The PDK used here is ASAP7 with modified .lib files: the timing, capacitance and power values were changed, while the .lef, .gds and wire RC files are unchanged. All results below are for the modified .lib, and differ from what the original PDK gives.

File: config.mk
export PLATFORM = asap7
export DESIGN_NAME = output_serializer
export DESIGN_NICKNAME = d
export VERILOG_FILES = /design/src/rtl/output_serializer.sv
export SDC_FILE = /design/constraint.sdc
export NUM_CORES = 1
export LEC_CHECK = 0
export BUFFER_PORTS_ARGS = -buffer_cell BUFx2_ASAP7_75t_R
export CAP_MARGIN = 5
export CORE_MARGIN = 2
export CORE_UTILIZATION = 61
export CORNER = WC
export DETAILED_ROUTE_END_ITERATION = 6
export PLACE_DENSITY = 0.95
export SLEW_MARGIN = 20
export SYNTH_ARGS = -nofsm -noshare
export SYNTH_HDL_FRONTEND = slang
export SYNTH_SLANG_ARGS = --single-unit
export WC_NLDM_LIB_FILES = /design/modified/asap7sc7p5t_AO_RVT_SS_nldm_211120.lib /design/modified/asap7sc7p5t_INVBUF_RVT_SS_nldm_220122.lib /design/modified/asap7sc7p5t_OA_RVT_SS_nldm_211120.lib /design/modified/asap7sc7p5t_SIMPLE_RVT_SS_nldm_211120.lib /design/modified/asap7sc7p5t_SEQ_RVT_SS_nldm_220123.lib
File: constraint.sdc
# times in ps, capacitances in fF
create_clock -name clk -period 2840 [get_ports clk]
set_clock_uncertainty 5 [all_clocks]
set_input_delay 568 -clock clk [delete_from_list [all_inputs] [get_ports clk]]
set_output_delay 568 -clock clk [all_outputs]
set_load 1 [all_outputs]
File: src/rtl/output_serializer.sv
`default_nettype none
// +--------------------------------------------------------------------------+
// | output_serializer: captures a DATA_W word and streams it as BEATS        |
// | valid/ready beats, LS word first. Define OUTPUT_SER_PARITY_EN for out_par.|
// | Rev 1.0                                                                  |
// +--------------------------------------------------------------------------+
module output_serializer #(
  parameter int DATA_W = 256,
  parameter int WORD_W = 32,
  parameter int BEATS  = 8,
  parameter int IDX_W  = 3
) (
  input  logic              clk,
  input  logic              reset,
  input  logic              load,
  input  logic [DATA_W-1:0] data_in,
  input  logic              clear_ovr,
  output logic              busy,
  output logic              out_valid,
  input  logic              out_ready,
  output logic [WORD_W-1:0] out_data,
  output logic [IDX_W-1:0]  out_idx,
  output logic              out_last,
  output logic              overrun
`ifdef OUTPUT_SER_PARITY_EN
  ,
  output logic              out_par
`endif
);

  typedef enum logic [0:0] {IDLE = 1'b0, SEND = 1'b1} state_t;

  localparam logic [IDX_W-1:0] LAST_IDX = IDX_W'(BEATS - 1);

  state_t            state_q, state_d;
  logic [DATA_W-1:0] hold_q, hold_d;
  logic [IDX_W-1:0]  idx_q, idx_d;
  logic              ovr_q, ovr_d;
  logic              xfer, final_xfer, accept;
  logic [WORD_W-1:0] words [BEATS];

  for (genvar g = 0; g < BEATS; g++) begin : g_words
    assign words[g] = hold_q[g*WORD_W +: WORD_W];
  end

  always_comb begin
    xfer       = (state_q == SEND) && out_ready;
    final_xfer = xfer && (idx_q == LAST_IDX);
    // A load is taken only when the holding register is free at this edge.
    accept     = load && ((state_q == IDLE) || final_xfer);
    state_d    = state_q;
    hold_d     = hold_q;
    idx_d      = idx_q;
    ovr_d      = ovr_q;
    if (accept) begin
      hold_d  = data_in;
      idx_d   = '0;
      state_d = SEND;
    end else if (final_xfer) begin
      idx_d   = '0;
      state_d = IDLE;
    end else if (xfer) begin
      idx_d   = idx_q + IDX_W'(1);
    end
    if (load && !accept) begin
      ovr_d = 1'b1;
    end else if (clear_ovr) begin
      ovr_d = 1'b0;
    end
  end

  always_ff @(posedge clk or posedge reset) begin
    if (reset) begin
      state_q <= IDLE;
      hold_q  <= '0;
      idx_q   <= '0;
      ovr_q   <= 1'b0;
    end else begin
      state_q <= state_d;
      hold_q  <= hold_d;
      idx_q   <= idx_d;
      ovr_q   <= ovr_d;
    end
  end

  assign busy      = (state_q == SEND);
  assign out_valid = (state_q == SEND);
  assign out_idx   = idx_q;
  assign out_data  = out_valid ? words[idx_q] : '0;
  assign out_last  = out_valid && (idx_q == LAST_IDX);
  assign overrun   = ovr_q;

`ifdef OUTPUT_SER_PARITY_EN
  assign out_par   = ^out_data;
`endif

endmodule
`default_nettype wire

File: asap7_excerpts/config.mk
# From asap7/config.mk (excerpt)
# A value set with ?= is a default, which the design's own settings replace.
export DONT_USE_CELLS          = *x1p*_ASAP7* *xp*_ASAP7*
export DONT_USE_CELLS          += SDF* ICG*
export IO_PLACER_H             ?= M4
export IO_PLACER_V             ?= M5
export MIN_ROUTING_LAYER       ?= M2
export MIN_CLK_ROUTING_LAYER   ?= M4
export MAX_ROUTING_LAYER       ?= M7
File: asap7_excerpts/tech.lef
# From asap7/lef/asap7_tech_1x_201209.lef (excerpt)
LAYER M2
  TYPE ROUTING ;
  DIRECTION HORIZONTAL ;
  WIDTH 0.018 ;
  PITCH 0.045 0.036 ;
END M2
LAYER M3
  TYPE ROUTING ;
  DIRECTION VERTICAL ;
  PITCH 0.036 ;
  WIDTH 0.018 ;
END M3
LAYER M4
  TYPE ROUTING ;
  DIRECTION HORIZONTAL ;
  PITCH 0.048 ;
  WIDTH 0.024 ;
END M4
LAYER M5
  TYPE ROUTING ;
  DIRECTION VERTICAL ;
  PITCH 0.048 ;
  WIDTH 0.024 ;
END M5
LAYER M6
  TYPE ROUTING ;
  DIRECTION HORIZONTAL ;
  PITCH 0.064 ;
  WIDTH 0.032 ;
END M6
LAYER M7
  TYPE ROUTING ;
  DIRECTION VERTICAL ;
  PITCH 0.064 ;
  WIDTH 0.032 ;
  TYPE ROUTING ;
  DIRECTION VERTICAL ;
END M7
# From asap7/lef/asap7sc7p5t_28_R_1x_220121a.lef (excerpt)
SITE asap7sc7p5t
  CLASS CORE ;
  SIZE 0.054 BY 0.270 ;
END asap7sc7p5t
File: asap7_excerpts/setRC.tcl
# From asap7/setRC.tcl (excerpt)
# kohm/um and fF/um, for estimates until the routed wires are extracted.
set_layer_rc -layer M2 -resistance 4.62311E-02 -capacitance 1.84542E-01
set_layer_rc -layer M3 -resistance 3.63251E-02 -capacitance 1.53955E-01
set_layer_rc -layer M4 -resistance 2.03083E-02 -capacitance 1.89434E-01
set_layer_rc -layer M5 -resistance 1.93005E-02 -capacitance 1.71593E-01
set_layer_rc -layer M6 -resistance 1.18619E-02 -capacitance 1.76146E-01
set_layer_rc -layer M7 -resistance 1.25311E-02 -capacitance 1.47030E-01
set_wire_rc -signal -resistance 3.23151E-02 -capacitance 1.73323E-01
set_wire_rc -clock -resistance 5.13971E-02 -capacitance 1.44549E-01
File: asap7_excerpts/modified/cells.lib
/* modified .lib: these are not the original PDK's values */
/* An excerpt, not the whole library; the values are the modified ones that the flow read. It holds,
   for a selection of cell families, the type with the most total area after synthesis of run 1.
   Some cells of the worst setup path after synthesis of run 1 are included. Delay tables are given
   for some arcs of that path, cut to the rows and columns near its slews and loads. The other
   tables are samples, cut to their first index points. All files have the units and conditions of
   the first. Other cells, attributes and tables are omitted. */
/* /design/modified/asap7sc7p5t_AO_RVT_SS_nldm_211120.lib (modified) */
library (asap7sc7p5t_AO_RVT_SS_nldm_211120) {
  delay_model : table_lookup;
  capacitive_load_unit (1,ff);
  leakage_power_unit : "1pW";
  time_unit : "1ps";
  voltage_unit : "1V";
  nom_voltage : 0.63;
  lu_table_template (delay_template_7x7_x1) {
    variable_1 : input_net_transition;
    variable_2 : total_output_net_capacitance;
  }
  power_lut_template (power_template_7x7_x1) {
    variable_1 : input_transition_time;
    variable_2 : total_output_net_capacitance;
  }
  cell (AO21x1_ASAP7_75t_R) {
    area : 0.08748;
    leakage_power () {
      value : 2632.69;
    }
    pin (Y) {
      direction : output;
      function : "(A1 * A2) + (B)";
      timing () {
        related_pin : "A1";
        timing_sense : positive_unate;
        timing_type : combinational;
        cell_rise (delay_template_7x7_x1) {
          index_1 ("5, 10");
          index_2 ("0.72, 1.44, 2.88");
          values ( \
            "19.379, 23.5027, 31.1002", \
            "20.3707, 24.4969, 32.0933" \
          );
        }
      }
      internal_power () {
        related_pin : "B";
        when : "(!A1 * !A2)";
        rise_power (power_template_7x7_x1) {
          index_1 ("5, 10, 20");
          index_2 ("0.72, 1.44");
          values ( \
            "0.0528431, 0.0545766", \
            "0.0513124, 0.053113", \
            "0.0484981, 0.0500913" \
          );
        }
      }
    }
    pin (A1) {
      direction : input;
      capacitance : 0.488781;
    }
    pin (A2) {
      direction : input;
      capacitance : 0.501839;
    }
    pin (B) {
      direction : input;
      capacitance : 0.502684;
    }
  }
}
/* /design/modified/asap7sc7p5t_INVBUF_RVT_SS_nldm_220122.lib (modified) */
library (asap7sc7p5t_INVBUF_RVT_SS_nldm_211120) {
  lu_table_template (delay_template_7x7_x1) {
    variable_1 : input_net_transition;
    variable_2 : total_output_net_capacitance;
  }
  cell (BUFx2_ASAP7_75t_R) {
    area : 0.0729;
    leakage_power () {
      value : 1772.75;
    }
    pin (Y) {
      direction : output;
      function : "A";
      timing () {
        related_pin : "A";
        timing_sense : positive_unate;
        timing_type : combinational;
        cell_fall (delay_template_7x7_x1) {
          index_1 ("20, 40");
          index_2 ("2.88, 5.76, 11.52");
          values ( \
            "32.342, 39.1362, 51.6079", \
            "38.3951, 45.1623, 57.5047" \
          );
        }
      }
    }
    pin (A) {
      direction : input;
      capacitance : 0.53689;
    }
  }
  cell (INVx1_ASAP7_75t_R) {
    area : 0.04374;
    leakage_power () {
      value : 940.52;
    }
    pin (Y) {
      direction : output;
      function : "!A";
      timing () {
        related_pin : "A";
        timing_sense : negative_unate;
        timing_type : combinational;
        cell_rise (delay_template_7x7_x1) {
          index_1 ("5, 10");
          index_2 ("0.72, 1.44, 2.88");
          values ( \
            "7.94882, 11.6986, 19.103", \
            "9.3644, 13.1401, 20.5529" \
          );
        }
      }
    }
    pin (A) {
      direction : input;
      capacitance : 0.538252;
    }
  }
}
/* /design/modified/asap7sc7p5t_OA_RVT_SS_nldm_211120.lib (modified) */
library (asap7sc7p5t_OA_RVT_SS_nldm_211120) {
  lu_table_template (delay_template_7x7_x1) {
    variable_1 : input_net_transition;
    variable_2 : total_output_net_capacitance;
  }
  power_lut_template (power_template_7x7_x1) {
    variable_1 : input_transition_time;
    variable_2 : total_output_net_capacitance;
  }
  cell (OA211x2_ASAP7_75t_R) {
    area : 0.11664;
    pin (Y) {
      direction : output;
      function : "(A1 * B * C) + (A2 * B * C)";
      timing () {
        related_pin : "A1";
        timing_sense : positive_unate;
        timing_type : combinational;
        cell_fall (delay_template_7x7_x1) {
          index_1 ("20, 40");
          index_2 ("1.44, 2.88, 5.76");
          values ( \
            "52.2261, 58.3237, 67.9616", \
            "56.8861, 62.9885, 72.6912" \
          );
        }
      }
    }
    pin (A1) {
      direction : input;
      capacitance : 0.547547;
    }
    pin (A2) {
      direction : input;
      capacitance : 0.582498;
    }
    pin (B) {
      direction : input;
      capacitance : 0.44158;
    }
    pin (C) {
      direction : input;
      capacitance : 0.453939;
    }
  }
  cell (OA21x2_ASAP7_75t_R) {
    area : 0.10206;
    leakage_power () {
      value : 2420.81;
    }
    pin (Y) {
      direction : output;
      function : "(A1 * B) + (A2 * B)";
      internal_power () {
        related_pin : "B";
        when : "(!A1 * A2)";
        rise_power (power_template_7x7_x1) {
          index_1 ("5, 10");
          index_2 ("1.44, 2.88, 5.76");
          values ( \
            "0.112876, 0.117835, 0.122455", \
            "0.111297, 0.116081, 0.12078" \
          );
        }
      }
    }
    pin (A1) {
      direction : input;
      capacitance : 0.620736;
    }
    pin (A2) {
      direction : input;
      capacitance : 0.656938;
    }
    pin (B) {
      direction : input;
      capacitance : 0.643246;
    }
  }
}
/* /design/modified/asap7sc7p5t_SIMPLE_RVT_SS_nldm_211120.lib (modified) */
library (asap7sc7p5t_SIMPLE_RVT_SS_nldm_211120) {
  lu_table_template (delay_template_7x7_x1) {
    variable_1 : input_net_transition;
    variable_2 : total_output_net_capacitance;
  }
  cell (AND2x2_ASAP7_75t_R) {
    area : 0.08748;
    leakage_power () {
      value : 3861.97;
    }
    pin (Y) {
      direction : output;
      function : "(A * B)";
    }
    pin (A) {
      direction : input;
      capacitance : 0.630969;
    }
    pin (B) {
      direction : input;
      capacitance : 0.691447;
    }
  }
  cell (AND3x1_ASAP7_75t_R) {
    area : 0.08748;
    pin (Y) {
      direction : output;
      function : "(A * B * C)";
      timing () {
        related_pin : "B";
        timing_sense : positive_unate;
        timing_type : combinational;
        cell_fall (delay_template_7x7_x1) {
          index_1 ("10, 20, 40");
          index_2 ("0.72, 1.44, 2.88");
          values ( \
            "14.9735, 17.5797, 22.3386", \
            "17.3511, 19.9628, 24.7291", \
            "21.3985, 24.0811, 28.859" \
          );
        }
      }
    }
    pin (A) {
      direction : input;
      capacitance : 0.773622;
    }
    pin (B) {
      direction : input;
      capacitance : 0.720698;
    }
    pin (C) {
      direction : input;
      capacitance : 0.719584;
    }
  }
  cell (NAND2x1_ASAP7_75t_R) {
    area : 0.08748;
    leakage_power () {
      value : 907.711;
    }
    pin (Y) {
      direction : output;
      function : "(!A) + (!B)";
      timing () {
        related_pin : "A";
        timing_sense : negative_unate;
        timing_type : combinational;
        cell_rise (delay_template_7x7_x1) {
          index_1 ("5, 10");
          index_2 ("0.72, 1.44, 2.88");
          values ( \
            "10.7183, 14.1169, 20.771", \
            "11.8956, 15.3234, 22.0051" \
          );
        }
      }
    }
    pin (A) {
      direction : input;
      capacitance : 1.11913;
    }
    pin (B) {
      direction : input;
      capacitance : 1.11858;
    }
  }
  cell (NOR2x2_ASAP7_75t_R) {
    area : 0.1458;
    leakage_power () {
      value : 5058.46;
    }
    pin (Y) {
      direction : output;
      function : "(!A * !B)";
      timing () {
        related_pin : "A";
        timing_sense : negative_unate;
        timing_type : combinational;
        cell_rise (delay_template_7x7_x1) {
          index_1 ("5, 10");
          index_2 ("1.44, 2.88, 5.76");
          values ( \
            "12.4313, 16.6369, 24.9406", \
            "13.8764, 18.1112, 26.446" \
          );
        }
      }
    }
    pin (A) {
      direction : input;
      capacitance : 1.84633;
    }
    pin (B) {
      direction : input;
      capacitance : 1.96576;
    }
  }
  cell (OR3x1_ASAP7_75t_R) {
    area : 0.08748;
    leakage_power () {
      value : 1754.54;
    }
    pin (Y) {
      direction : output;
      function : "(A) + (B) + (C)";
      timing () {
        related_pin : "B";
        timing_sense : positive_unate;
        timing_type : combinational;
        cell_fall (delay_template_7x7_x1) {
          index_1 ("10, 20, 40");
          index_2 ("0.72, 1.44");
          values ( \
            "42.2121, 47.561", \
            "44.2508, 49.6052", \
            "48.4726, 53.8412" \
          );
        }
      }
    }
    pin (A) {
      direction : input;
      capacitance : 0.730408;
    }
    pin (B) {
      direction : input;
      capacitance : 0.679501;
    }
    pin (C) {
      direction : input;
      capacitance : 0.680194;
    }
  }
  cell (TIEHIx1_ASAP7_75t_R) {
    area : 0.04374;
    leakage_power () {
      value : 1.46708;
    }
    pin (H) {
      direction : output;
      function : "1";
    }
  }
  cell (XNOR2x2_ASAP7_75t_R) {
    area : 0.16038;
    leakage_power () {
      value : 5215.14;
    }
    pin (Y) {
      direction : output;
      function : "(A * B) + (!A * !B)";
      timing () {
        related_pin : "A";
        timing_sense : positive_unate;
        timing_type : combinational;
        when : "B";
        cell_rise (delay_template_7x7_x1) {
          index_1 ("5, 10, 20");
          index_2 ("1.44, 2.88, 5.76");
          values ( \
            "29.9701, 35.5011, 45.0577", \
            "31.2139, 36.7468, 46.3043", \
            "33.6653, 39.1881, 48.7486" \
          );
        }
      }
    }
    pin (A) {
      direction : input;
      capacitance : 1.03752;
    }
    pin (B) {
      direction : input;
      capacitance : 0.98761;
    }
  }
}
/* /design/modified/asap7sc7p5t_SEQ_RVT_SS_nldm_220123.lib (modified) */
library (asap7sc7p5t_SEQ_RVT_SS_nldm_220123) {
  lu_table_template (delay_template_7x7) {
    variable_1 : input_net_transition;
    variable_2 : total_output_net_capacitance;
  }
  power_lut_template (passive_power_template_7x1) {
    variable_1 : input_transition_time;
  }
  cell (DFFASRHQNx1_ASAP7_75t_R) {
    area : 0.37908;
    leakage_power () {
      value : 6126.72;
    }
    pin (QN) {
      direction : output;
      function : "IQN";
      timing () {
        related_pin : "CLK";
        timing_sense : non_unate;
        timing_type : rising_edge;
        cell_fall (delay_template_7x7) {
          index_1 ("5, 10");
          index_2 ("0.72, 1.44, 2.88");
          values ( \
            "47.4037, 52.9221, 61.2975", \
            "48.4847, 54.0154, 62.3925" \
          );
        }
      }
    }
    pin (CLK) {
      direction : input;
      capacitance : 0.4904;
      internal_power () {
        when : "(!D * !RESETN * !SETN * !QN)";
        rise_power (passive_power_template_7x1) {
          index_1 ("5, 10");
          values ( \
            "0.220759, 0.219124" \
          );
        }
      }
    }
    pin (D) {
      direction : input;
      capacitance : 0.596426;
    }
    pin (RESETN) {
      direction : input;
      capacitance : 0.795548;
    }
    pin (SETN) {
      direction : input;
      capacitance : 1.15984;
    }
    ff (IQN,IQNN) {
      clear : "!SETN";
      clocked_on : "CLK";
      next_state : "!D";
      preset : "!RESETN";
    }
  }
}
Results with the modified .lib:
Word-level counts from Yosys, hierarchy flattened
Index checks and enable logic that the tools add are counted.
W data, S select, Z words.
- register bits: 261
- bits of input ports: 261
- logic and storage cells: 30
- $add $sub $neg: 1
- order comparisons: 1
- eq/ne operators: 1
- multiplexer cells: 11
- bitwise gates (word level): 2
- reductions and logical operators: 10
- operators by type and width (operator ; count):
    $bmux W32 S3 ; 1
    $mux W32 ; 3
    $mux W3 ; 3
    $logic_and A1 B1 Y1 ; 5
    $ge A4 B4 Y1 const B ; 1
    $mux W1 ; 4
    $not A3 Y4 ; 1
    $reduce_bool A2 Y1 ; 2
    $add A3 B1 Y3 const B ; 1
    $eq A3 B3 Y1 const B ; 1
    $reduce_bool A3 Y1 ; 1
    $logic_not A1 Y1 ; 1
    $logic_or A1 B1 Y1 ; 1
    $not A1 Y1 ; 1

Logic depth before layout (Yosys ltp)
Gate-level depths: netlist of run 1.
- depth after elaboration: 7
- depth in mapped cells: 7
- gate-level depth less buffers: 4

Least setup slack after synthesis of run 1
No wires, ideal clock.
- path type: flip-flop to output port
- start point: register idx_q[0], in the netlist out_idx[0]
- end point: output port out_data[27]
- arrival time: 269.8 ps
- required time: 2267.0 ps
- setup slack: 1997.2 ps
- cell stages (with the launch flop): 7
- cell sequence: DFFASRHQNx1 BUFx3 BUFx3 BUFx2 OA211x2 OR3x1 AND3x1
- word-level cells in the longest chain between the ends: 5
- ends and longest elaborated chain (element ; RTL line ; source):
    from (decl) ; 37 ; logic [IDX_W-1:0] idx_q, idx_d;
    from (signal assigned) ; 81 ; idx_q <= idx_d;
    $not A3 Y4 (not written as such) ; 89 ; assign out_data = out_valid ? words[idx_q] : '0;
    $bmux W32 S3 ; 89 ;
    $mux W32 (not written as such) (2 in series) ; 89 ;
    $mux W32 ; 89 ;
    to (decl) ; 21 ; output logic [WORD_W-1:0] out_data,
No other way between the ends. The select of a mux whose other input is x is not followed.

Final worst setup path of run 1
- start point: register idx_q[1], in the netlist out_idx[1]
- end point: output port out_data[22]
Same word-level chain as after synthesis.

Cells and area after synthesis of run 1, for the excerpt's cell types
- instances and area (library cell ; count ; area (sq um)):
    DFFASRHQNx1 ; 261 ; 98.940
    AO21x1 ; 323 ; 28.256
    OA21x2 ; 257 ; 26.229
    INVx1 ; 263 ; 11.504
    OA211x2 ; 64 ; 7.465
    NAND2x1 ; 68 ; 5.949
    AND2x2 ; 66 ; 5.774
    BUFx2 ; 78 ; 5.686
    AND3x1 ; 33 ; 2.887
    OR3x1 ; 32 ; 2.799
    XNOR2x2 ; 1 ; 0.160
    NOR2x2 ; 1 ; 0.146
    TIEHIx1 ; 1 ; 0.044
    types not in the excerpt (11) ; 96 ; 10.702
    all cells ; 1544 ; 206.540

Cell delays on the worst setup path before layout of run 1
No wires, ideal clock.
- path type: flip-flop to output port
- clock arrival at the launching flip-flop: 0.0 ps
- arc by arc (library cell ; timing arc ; edge in and out ; input slew (ps) ; load (fF) ; arc delay (ps) ; arrival at the output (ps)):
    DFFASRHQNx1 ; CLK -> QN ; rise -> fall ; 0.0 ; 0.62 ; 45.6 ; 45.6
    BUFx3 ; A -> Y ; fall -> fall ; 19.9 ; 5.15 ; 32.6 ; 78.2
    BUFx3 ; A -> Y ; fall -> fall ; 21.1 ; 7.31 ; 36.3 ; 114.5
    BUFx2 ; A -> Y ; fall -> fall ; 27.0 ; 5.89 ; 41.5 ; 156.0
    OA211x2 ; A1 -> Y ; fall -> fall ; 31.1 ; 0.68 ; 51.6 ; 207.6
    OR3x1 ; B -> Y ; fall -> fall ; 20.6 ; 0.71 ; 44.3 ; 251.9
    AND3x1 ; B -> Y ; fall -> fall ; 18.3 ; 1.00 ; 18.0 ; 269.8
- arrival time: 269.8 ps
- required time: 2267.0 ps
- setup slack: 1997.2 ps

Results with the modified .lib:
==> summary.txt, run 1 <==
Synthesis
  – Post-Syn Area: 207 µm²
  – Avg Cell Area, Syn: 0.134 µm²
  – Register bit total from synthesis: 261
  – Count of cell types in the netlist: 24
  – Synth Warn #: 1
  – Ys async rst share: 100%
  – Cell taking the most area after synthesis: DFFASRHQNx1
  – Post-synth top area share: 47.9%
  – Seq/Total Area, Yosys: 47.9%
  – Most numerous cell in the Yosys netlist: AO21x1
  – Synthesized netlist cell count: 1544
  – Top post-synthesis cells by area: DFFASRHQNx1 48%, AO21x1 14%, OA21x2 13%
  – Prevailing post-synth register cell: DFFASRHQNx1
  – Commonest cells in the netlist: 323 x AO21x1, 263 x INVx1, 261 x DFFASRHQNx1

Layout
  – Diode count: 0
  – Share of cells above drive strength 1: 38.1%
  – Post-Layout Inst Area: 247 µm²
  – Area of the multi-input gates: 85.1 µm²
  – Reg area: 98.9 µm²
  – Final Instance Count excl. Fillers: 2194
  – Final core area utilization: 74.7%
  – Layout area overhead: 19.7%
  – Layout net count: 2297
  – Fillers: 1563

Floorplan
  – Ports: 300
  – Std-Cell Rows: 67
  – Die width: 22.4 µm
  – Core area: 331 µm²
  – Die height: 22.4 µm
  – Die footprint: 502 µm²
  – Initial core utilization: 62.4%

CTS
  – Root buffer cell: BUFx4
  – Clock sink count: 261
  – CTS H-Tree Depth: 2
  – Total setup buffers inserted after CTS: 0
  – Post-CTS resize count: 0
  – Num CTS Buffers: 35
  – Clock Path Buffers: 3
  – Worst-Skew Late Latency: 118 ps
  – Worst-path clk slew: 20 ps
  – CTS tree: built
  – CTS Hold Bufs: 0

Setup path
  – Crit Path Class: reg -> out
  – Setup crit end kind: primary output
  – CP startpoint kind: flop
  – Req. time, crit path: 2267 ps
  – Register-to-register setup slack: 2001 ps
  – Critical Path AT: 640 ps
  – CP Max Fanout: 37

STA
  – Final setup vio count: 0
  – Slew headroom: 19.6%
  – Clock period minus worst slack: 1213 ps
  – Least-Margin Pin Slew: 257 ps
  – RSZ-0062 raised after global routing: false
  – Total negative setup slack: 0 ps
  – Tcrit/Tclk final: 42.7%
  – Count of final hold-check violations: 0
  – Slew Limit Fails: 0
  – Highest clock rate: 824 MHz

Power and ir drop
  – Overall power: 0.000528 W
  – Pwr/cell area: 2130 nW/µm²
  – Static Leak: 2940 nW
  – Worst vdd ir: 1220 µV

Detailed routing
  – M4 wire len: 981 µm
  – Remaining antenna violation count after routing: 0
  – Drt total wl: 5.66 mm
  – WL per Instance: 2.58 µm
  – M2 WL: 1.54 mm
  – Initial DRT Pass Iterations: 6
  – Vias per cell: 7.36
  – 1st-iter DRT viols: 490
  – M3 Wirelength: 2.70 mm
  – DRC Markers: 0
  – Vias: 16137

Placed design
  – Dpl cells: 2123
  – Buffers on Ports: 299
  – Routability cong.: 0.604
  – Detail Placement HPWL: 4.02 mm
  – Placed Area: 236 µm²

Global routing
  – GRT overflow: 0
  – Global-route wire length before repair: 8.39 mm
  – Vias in the first global route: 14901
  – Total GRT Usage: 13.0%
  – Pin count of the biggest net entering global routing: 154

Run status
  – Status: finished, final reports clean

Job
  – Max Cap Violations: 0

Min path
  – Worst hold path class: reg -> reg
report_power, final:
group	switching [W]	internal [W]	leakage, nW
Combinational	0.000133	0.000132	1760
Clock	0.0000331	0.0000391	139
Sequential	0.0000259	0.000162	1040
Total	0.000192	0.000333	2940
metal layers:
layer	vias to the layer above	global-route usage (%)	part of all wire, %
M5	14	6.19	7.5
M4	261	6.38	17
M2	8462	26.1	27
M7	-	0	0
M1	5825	-	-
M3	1573	25.6	48
M6	2	0	0.053
state kept, by name, summed over array words and instances (netlist names):
| name | cells |
|---|---|
| busy | 1 |
| overrun | 1 |
| out_idx | 3 |
| hold_q | 256 |
through the flow:
step	hold slack [ps]	setup WS [ps]
after floorplan	46.5	1156
after global placement	48.4	1746
after detailed placement	49.5	1745
after CTS	50.2	1624
after global routing	52.5	1608
final	51.1	1627
logic make-up (layout without fill, tap and decap cells):
group                  after synthesis  after routing  share of synthesized area (%)
AO/OA/AOI/OAI                      679            679                           32.5
XOR/XNOR                             1              1                         0.0777
buffers and inverters              399            655                           10.9
flip-flops                         261            261                           47.9
other                                1            261                         0.0212
AND/OR/NAND/NOR                    203            203                           8.64
worst paths after layout:
check,start,end,cells past startpoint
worst max-delay path,out_idx[1],out_data[22],7
worst max register to register,out_idx[0],hold_q[81],9
min in group asynchronous,reset,hold_q[218],2
max in group asynchronous,reset,hold_q[11],5
worst min-delay path,overrun,overrun,1
worst min register to register,overrun,overrun,1
layout make-up:
class	count	area share, %
tie cells	261	4.62
multi-input cells	883	34.4
inverters	264	4.70
clock buffers	59	3.31
clock inverters	2	0.0590
repair buffers	330	11.3
well taps	134	1.58
flip-flops and latches	261	40.0
cell usage in the layout, fill, tap and decap left out, drive strengths merged, types with 33 or more instances in the layout:
| master | n |
|---|---|
| BUF | 389 |
| AO21 | 323 |
| INV | 266 |
| DFFASRHQN | 261 |
| TIEHI | 261 |
| OA21 | 257 |
| NAND2 | 68 |
| AND2 | 66 |
| OA211 | 64 |
| AND3 | 33 |
critical path: stages (launching register included):
cell and delay, ps:
DFFASRHQNx1 47, BUFx2 102, INVx1 83, BUFx2 83, OA211x2 90, OR3x1 49
AND3x1 22, BUFx2 27
Power figures use the tool's default switching activity.
==> run 2, diff against run 1 <==
--- a/config.mk
+++ b/config.mk
@@ -8,10 +8,10 @@
 export BUFFER_PORTS_ARGS = -buffer_cell BUFx2_ASAP7_75t_R
 export CAP_MARGIN = 5
 export CORE_MARGIN = 2
-export CORE_UTILIZATION = 61
+export CORE_UTILIZATION = 57
 export CORNER = WC
 export DETAILED_ROUTE_END_ITERATION = 6
-export PLACE_DENSITY = 0.95
+export PLACE_DENSITY = 0.92
 export SLEW_MARGIN = 20
 export SYNTH_ARGS = -nofsm -noshare
 export SYNTH_HDL_FRONTEND = slang
==> constraint.sdc (replaced) <==
# times in ps, capacitances in fF
create_clock -name clk -period 1160 [get_ports clk]
set_clock_uncertainty 5 [all_clocks]
set_input_delay 232 -clock clk [delete_from_list [all_inputs] [get_ports clk]]
set_output_delay 232 -clock clk [all_outputs]
set_load 1 [all_outputs]
Results with the modified .lib:
==> run 2 against run 1 <==
- first-iteration DRC count decreased by 18%
- the flow now finishes with violations (max-slew violations)
- utilization shrank 5.1 points
- cell count decreased by 0.18%
==> summary.txt, run 2 (same netlist as run 1, synthesis figures left out) <==
Detailed routing
  – Vias: 16017 (-0.74%)
  – 1st-iter DRT viols: 401 (-18%)
  – Vias per cell: 7.31 (-0.56%)
  – Initial DRT Pass Iterations: 7 (+1)
  – DRC Markers: 0 (unchanged)
  – Remaining antenna violation count after routing: 0 (unchanged)
  – Drt total wl: 5.50 mm (-2.9%)
  – WL per Instance: 2.51 µm (-2.7%)

Layout
  – Fillers: 1776 (+14%)
  – Most common cell after layout, fill and taps aside: AO21x1
  – Area of the multi-input gates: 85.1 µm² (unchanged)
  – Commonest non-fill, non-tap cells in the layout: 323 x AO21x1, 310 x BUFx2, 261 x DFFASRHQNx1, 261 x TIEHIx1, 260 x INVx1
  – Layout area overhead: 18.9%
  – Most flop-heavy register: hold_q
  – Layout net count: 2290 (-0.30%)
  – Reg area: 98.9 µm² (unchanged)
  – Diode count: 0 (unchanged)
  – Max reg flops: 256 (unchanged)
  – Share of cells above drive strength 1: 37.9% (-0.24 points)

Run status
  – Failing checks: max-slew violations
  – Status: complete, but fails checks

Floorplan
  – Die height: 23.0 µm (+2.8%)
  – Ports: 300 (unchanged)
  – Die width: 23.0 µm (+2.8%)
  – Die footprint: 531 µm² (+5.7%)
  – Std-Cell Rows: 69 (+3.0%)
  – Core area: 353 µm² (+6.6%)
  – Initial core utilization: 58.5% (-3.9 points)

Placed design
  – Setup WS pre-CTS: 426 ps (-1320 ps)
  – Buffers on Ports: 299 (unchanged)
  – Detail Placement HPWL: 3.86 mm (-4.0%)
  – Routability cong.: 0.595 (-1.5%)

CTS
  – Total setup buffers inserted after CTS: 0 (unchanged)
  – Post-CTS resize count: 0 (unchanged)
  – Num CTS Buffers: 35 (unchanged)
  – Clock sink count: 261 (unchanged)
  – Worst-path clk slew: 21 ps (about the same)
  – CTS Hold Bufs: 0 (unchanged)
  – Clock Path Buffers: 3 (unchanged)
  – Worst-Skew Late Latency: 124 ps (+5 ps)
  – CTS tree: built
  – Root buffer cell: BUFx4
  – CTS H-Tree Depth: 2 (unchanged)

STA
  – Count of final hold-check violations: 0 (unchanged)
  – RSZ-0062 raised after global routing: false
  – Clock period minus worst slack: 846 ps
  – Tcrit/Tclk final: 73.0%
  – Final setup vio count: 0 (unchanged)
  – Slew Limit Fails: 26 (+26)
  – Least-Margin Pin Slew: 327 ps (+69.8 ps)
  – Final worst slack: 314 ps (-1313 ps)
  – Highest clock rate: 1180 MHz
  – Slew headroom: -2.25% (-22 points)
  – Total negative setup slack: 0 ps (unchanged)

Global routing
  – Total GRT Usage: 12.2% (-0.85 points)
  – Pin count of the biggest net entering global routing: 172 (+12%)
  – Global-route wire length before repair: 8.27 mm (-1.4%)
  – Vias in the first global route: 14839 (-0.42%)
  – GRT overflow: 0 (unchanged)

Job
  – Max Cap Violations: 0 (unchanged)

Setup path
  – CP startpoint kind: flop
  – Critical Path AT: 609 ps (-31 ps)
  – CP Max Fanout: 80 (+120%)
  – Req. time, crit path: 923 ps (-1344 ps)
  – Setup crit end kind: primary output
  – Crit Path Class: reg -> out

Power and ir drop
  – Worst vdd ir: 1710 µV (+41%)
  – Static Leak: 2900 nW (-1.4%)
  – Pwr/cell area: 5200 nW/µm² (+140%)

Min path
  – Worst hold path class: reg -> reg
[run 2: changes by cell type in the layout (fill, tap and decap cells not counted), moves of 2 or more]
| cell | previous run | this run |
|---|---|---|
| BUFx2 | 315 | 310 |
| BUFx3 | 5 | 1 |
| BUFx16f | 5 | 2 |
| INVx3 | 2 | 5 |
| BUFx10 | 1 | 3 |
| BUFx4f | 11 | 13 |
| BUFx5 | 4 | 6 |
| BUFx8 | 32 | 30 |
[run 2: report_power, final]
part           internal, W  leakage, nW  switching, W
sequential        0.000396         1040     0.0000623
combinational     0.000320         1720      0.000322
clock            0.0000920          137     0.0000828
[run 2: path summary, 6_finish.rpt]
| check | end | from | cells after the start | slack [ps] |
|---|---|---|---|---|
| worst max-delay path | out_data[10] | out_idx[0] | 7 | 314 |
| worst min-delay path | overrun | overrun | 1 | 51 |
| worst max register to register | hold_q[59] | out_idx[2] | 6 | 608 |
| worst min register to register | overrun | overrun | 1 | 51 |
| max in group asynchronous | hold_q[218] | reset | 3 | 787 |
| min in group asynchronous | hold_q[10] | reset | 2 | 146 |
[run 2: metal layers]
metal / GRT usage [%] / routed length (µm)
M2: 24.4 / 1590
M4: 5.71 / 844
M6: 0 / 2
M5: 5.31 / 393
M3: 24.5 / 2670
M7: 0 / 0
[run 2: worst max-delay path: stages (launching register included)]
cell and delay, ps:
DFFASRHQNx1 51, BUFx2 93, BUFx5 131, NAND2x1 21, OA211x2 57, OR3x1 53, AND3x1 21, BUFx2 26
[run 2: stage by stage]
| step | hold slack, ps | util (%) | std cells | cell area, µm² | power [W] |
|---|---|---|---|---|---|
| CTS | 51.4 | 69.0 | 2183 | 244 | 0.00127 |
| detailed placement | 51.5 | 66.7 | 2123 | 236 | 0.00109 |
| global route | 53.1 | 69.6 | 2190 | 246 | 0.00132 |
| global placement | 48.8 | 66.5 | 2121 | 235 | 0.00108 |
| finish | 51.0 | 69.6 | 2190 | 246 | 0.00128 |
| floorplan | 46.5 | - | 1804 | 218 | 0.000990 |
[run 2: final cells by class]
| cell class | count | share of cell area (%) |
|---|---|---|
| Inverter | 264 | 4.75 |
| Tap cell | 138 | 1.64 |
| Multi-Input combinational cell | 883 | 34.6 |
| Timing Repair Buffer | 323 | 10.7 |
| Tie cell | 261 | 4.65 |
| Clock buffer | 55 | 3.17 |
| Clock inverter | 5 | 0.148 |
| Sequential cell | 261 | 40.3 |
==> run 3, diff against run 2 <==
==> constraint.sdc (replaced) <==
# times in ps, capacitances in fF
create_clock -name clk -period 790 [get_ports clk]
set_clock_uncertainty 5 [all_clocks]
set_input_delay 158 -clock clk [delete_from_list [all_inputs] [get_ports clk]]
set_output_delay 158 -clock clk [all_outputs]
set_load 1 [all_outputs]
Results with the modified .lib:
==> run 3 against run 2 <==
- the flow now finishes without violations
- global-route usage is 0.30 points higher
- utilization is 0.25 points higher
- flip-flop and latch count stayed put
- total power is 47% higher
- critical path depth stayed put
- hold slack worse by 0.76 ps
- sequential share of layout area is 0.15 points lower
- clock-buffer cell count is 2 higher
==> summary.txt, run 3 (same netlist as run 1, synthesis figures left out) <==
CTS
  – Total setup buffers inserted after CTS: 0 (unchanged)
  – CTS Hold Bufs: 0 (unchanged)
  – Post-CTS resize count: 0 (unchanged)
  – Worst-Skew Late Latency: 120 ps (-4 ps)
  – Root buffer cell: BUFx4
  – Clock Path Buffers: 3 (unchanged)
  – Num CTS Buffers: 34 (-2.9%)
  – CTS H-Tree Depth: 2 (unchanged)
  – Worst-path clk slew: 19 ps (-2 ps)
  – CTS tree: built
  – Clock sink count: 261 (unchanged)

Power and ir drop
  – Pwr/cell area: 7630 nW/µm² (+47%)
  – Overall power: 0.00188 W (+47%)
  – Static Leak: 2910 nW (+0.41%)
  – Flop pwr share: 35.5% (-0.5 points)
  – Sw Pwr: 0.000694 W (+49%)
  – Net Sw Frac: 36.9% (+0.34 points)
  – Worst vdd ir: 2360 µV (+38%)
  – P_int: 0.00118 W (+47%)
  – Clock power frac: 13.4% (-0.3 points)
  – Comb pwr share: 51.1% (+0.8 points)

Floorplan
  – Initial core utilization: 58.5% (unchanged)
  – Die height: 23.0 µm (unchanged)
  – Die width: 23.0 µm (unchanged)
  – Die footprint: 531 µm² (unchanged)
  – Std-Cell Rows: 69 (unchanged)
  – Ports: 300 (unchanged)
  – Core area: 353 µm² (unchanged)

STA
  – Clock period minus worst slack: 675 ps
  – Slew headroom: 17.0% (+19 points)
  – Slew Limit Fails: 0 (-100%)
  – RSZ-0062 raised after global routing: false
  – Highest clock rate: 1480 MHz
  – Least-Margin Pin Slew: 265 ps (-61.8 ps)
  – Total negative setup slack: 0 ps (unchanged)
  – Tcrit/Tclk final: 85.5%
  – Final setup vio count: 0 (unchanged)
  – Count of final hold-check violations: 0 (unchanged)

Detailed routing
  – Initial DRT Pass Iterations: 4 (-3)
  – Vias per cell: 7.33 (+0.26%)
  – WL per Instance: 2.58 µm (+2.9%)
  – 1st-iter DRT viols: 610 (+52%)
  – Vias: 16058 (+0.26%)
  – DRC Markers: 0 (unchanged)
  – Drt total wl: 5.66 mm (+2.9%)
  – Remaining antenna violation count after routing: 0 (unchanged)

Job
  – Max Cap Violations: 0 (unchanged)

Global routing
  – Total GRT Usage: 12.5% (+0.30 points)
  – Vias in the first global route: 14563 (-1.9%)
  – GRT overflow: 0 (unchanged)
  – Global-route wire length before repair: 8.39 mm (+1.4%)
  – Pin count of the biggest net entering global routing: 136 (-21%)

Layout
  – Layout net count: 2291 (+0.044%)
  – Max reg flops: 256 (unchanged)
  – Share of cells above drive strength 1: 37.9% (unchanged)
  – Fillers: 1751 (-1.4%)
  – Most flop-heavy register: hold_q
  – Final Instance Count excl. Fillers: 2190 (unchanged)
  – Most common cell after layout, fill and taps aside: AO21x1
  – Diode count: 0 (unchanged)
  – Layout area overhead: 19.4%
  – Reg area: 98.9 µm² (unchanged)
  – Final core area utilization: 69.8% (+0.25 points)
  – Area of the multi-input gates: 85.1 µm² (unchanged)
  – Post-Layout Inst Area: 247 µm² (+0.36%)
  – Commonest non-fill, non-tap cells in the layout: 323 x AO21x1, 319 x BUFx2, 261 x DFFASRHQNx1, 261 x TIEHIx1, 260 x INVx1

Setup path
  – Reg2reg start: out_idx[1]
  – Register-to-register setup slack: 232 ps (-376 ps)
  – Req. time, crit path: 627 ps (-296 ps)
  – CP startpoint kind: flop
  – Setup crit end kind: primary output
  – Critical Path AT: 512 ps (-97 ps)
  – Crit Path Class: reg -> out
  – Worst Reg-to-Reg Cells: 6 (unchanged)
  – FF-to-FF End: hold_q[24]
  – CP Max Fanout: 60 (-25%)

Placed design
  – Dpl cells: 2123 (unchanged)
  – Detail Placement HPWL: 3.99 mm (+3.5%)
  – Routability cong.: 0.612 (+2.9%)
  – Placed Area: 235 µm² (-0.17%)
  – Buffers on Ports: 299 (unchanged)

Min path
  – Worst hold path class: reg -> reg
  – WHS Endpoint: overrun
  – Hold Crit Start: overrun
  – Hold path depth: 1 (unchanged)

Run status
  – Status: finished, final reports clean
==> run 3: cell count changes in the layout (fill, tap and decap cells not counted) <==
| cell | before | now |
|---|---|---|
| INVx3 | 5 | 1 |
| BUFx4f | 13 | 6 |
| BUFx5 | 6 | 1 |
| BUFx2 | 310 | 319 |
| BUFx8 | 30 | 32 |
| BUFx16f | 2 | 0 |
| BUFx10 | 3 | 5 |
| BUFx6f | 3 | 5 |
| BUFx24 | 3 | 7 |
| BUFx12 | 2 | 1 |
==> run 3: per-layer routing <==
layer	global-route usage, %	vias to the layer above	wire length [µm]	share of wire [%]
M2	24.9	8465	1580	28
M6	0	0	1	0.018
M5	6.79	4	494	8.7
M4	5.10	289	854	15
M7	0	-	0	0
M1	-	5811	-	-
M3	24.7	1489	2730	48
==> run 3: area by class of cell <==
| type | count | share of cell area (%) |
|---|---|---|
| inverter | 264 | 4.73 |
| sequential | 261 | 40.1 |
| tap | 138 | 1.63 |
| multi-input combinational | 883 | 34.5 |
| tie | 261 | 4.63 |
| timing repair buffer | 325 | 11.1 |
| clock inverter | 1 | 0.0296 |
| clock buffer | 57 | 3.18 |
==> run 3: worst max-delay path by stage <==
stage | endpoint | cells past startpoint | startpoint
2_1_floorplan | busy | 1 | reset
3_3_place_gp | hold_q[53] | 5 | out_ready
3_5_place_dp | hold_q[52] | 5 | out_ready
4_1_cts | out_data[31] | 6 | out_idx[1]
5_1_grt | out_data[22] | 7 | out_idx[0]
6_report | out_data[22] | 7 | out_idx[0]
==> run 3: worst max-delay path: stages, from the launching register on <==
cell and delay (ps):
DFFASRHQNx1 64, BUFx10 48, BUFx24 60, NAND2x1 16
OA211x2 55, OR3x1 52, AND3x1 20, BUFx2 28
==> run 3: through the flow <==
step,hold slack (ps),setup WS [ps]
final,50.2,115
after global routing,45.0,99.1
after CTS,50.6,136
after detailed placement,50.9,261
after global placement,48.8,263
after floorplan,46.5,79.2
==> run 3: power by group through the flow <==
stage | clock, W | sequential [W] | combinational, W
floorplan | 0 | 0.000665 | 0.000787
global placement | 0 | 0.000671 | 0.000925
detailed placement | 0 | 0.000675 | 0.000938
CTS | 0.000252 | 0.000669 | 0.000942
global route | 0.000264 | 0.000678 | 0.00101
finish | 0.000252 | 0.000669 | 0.000961
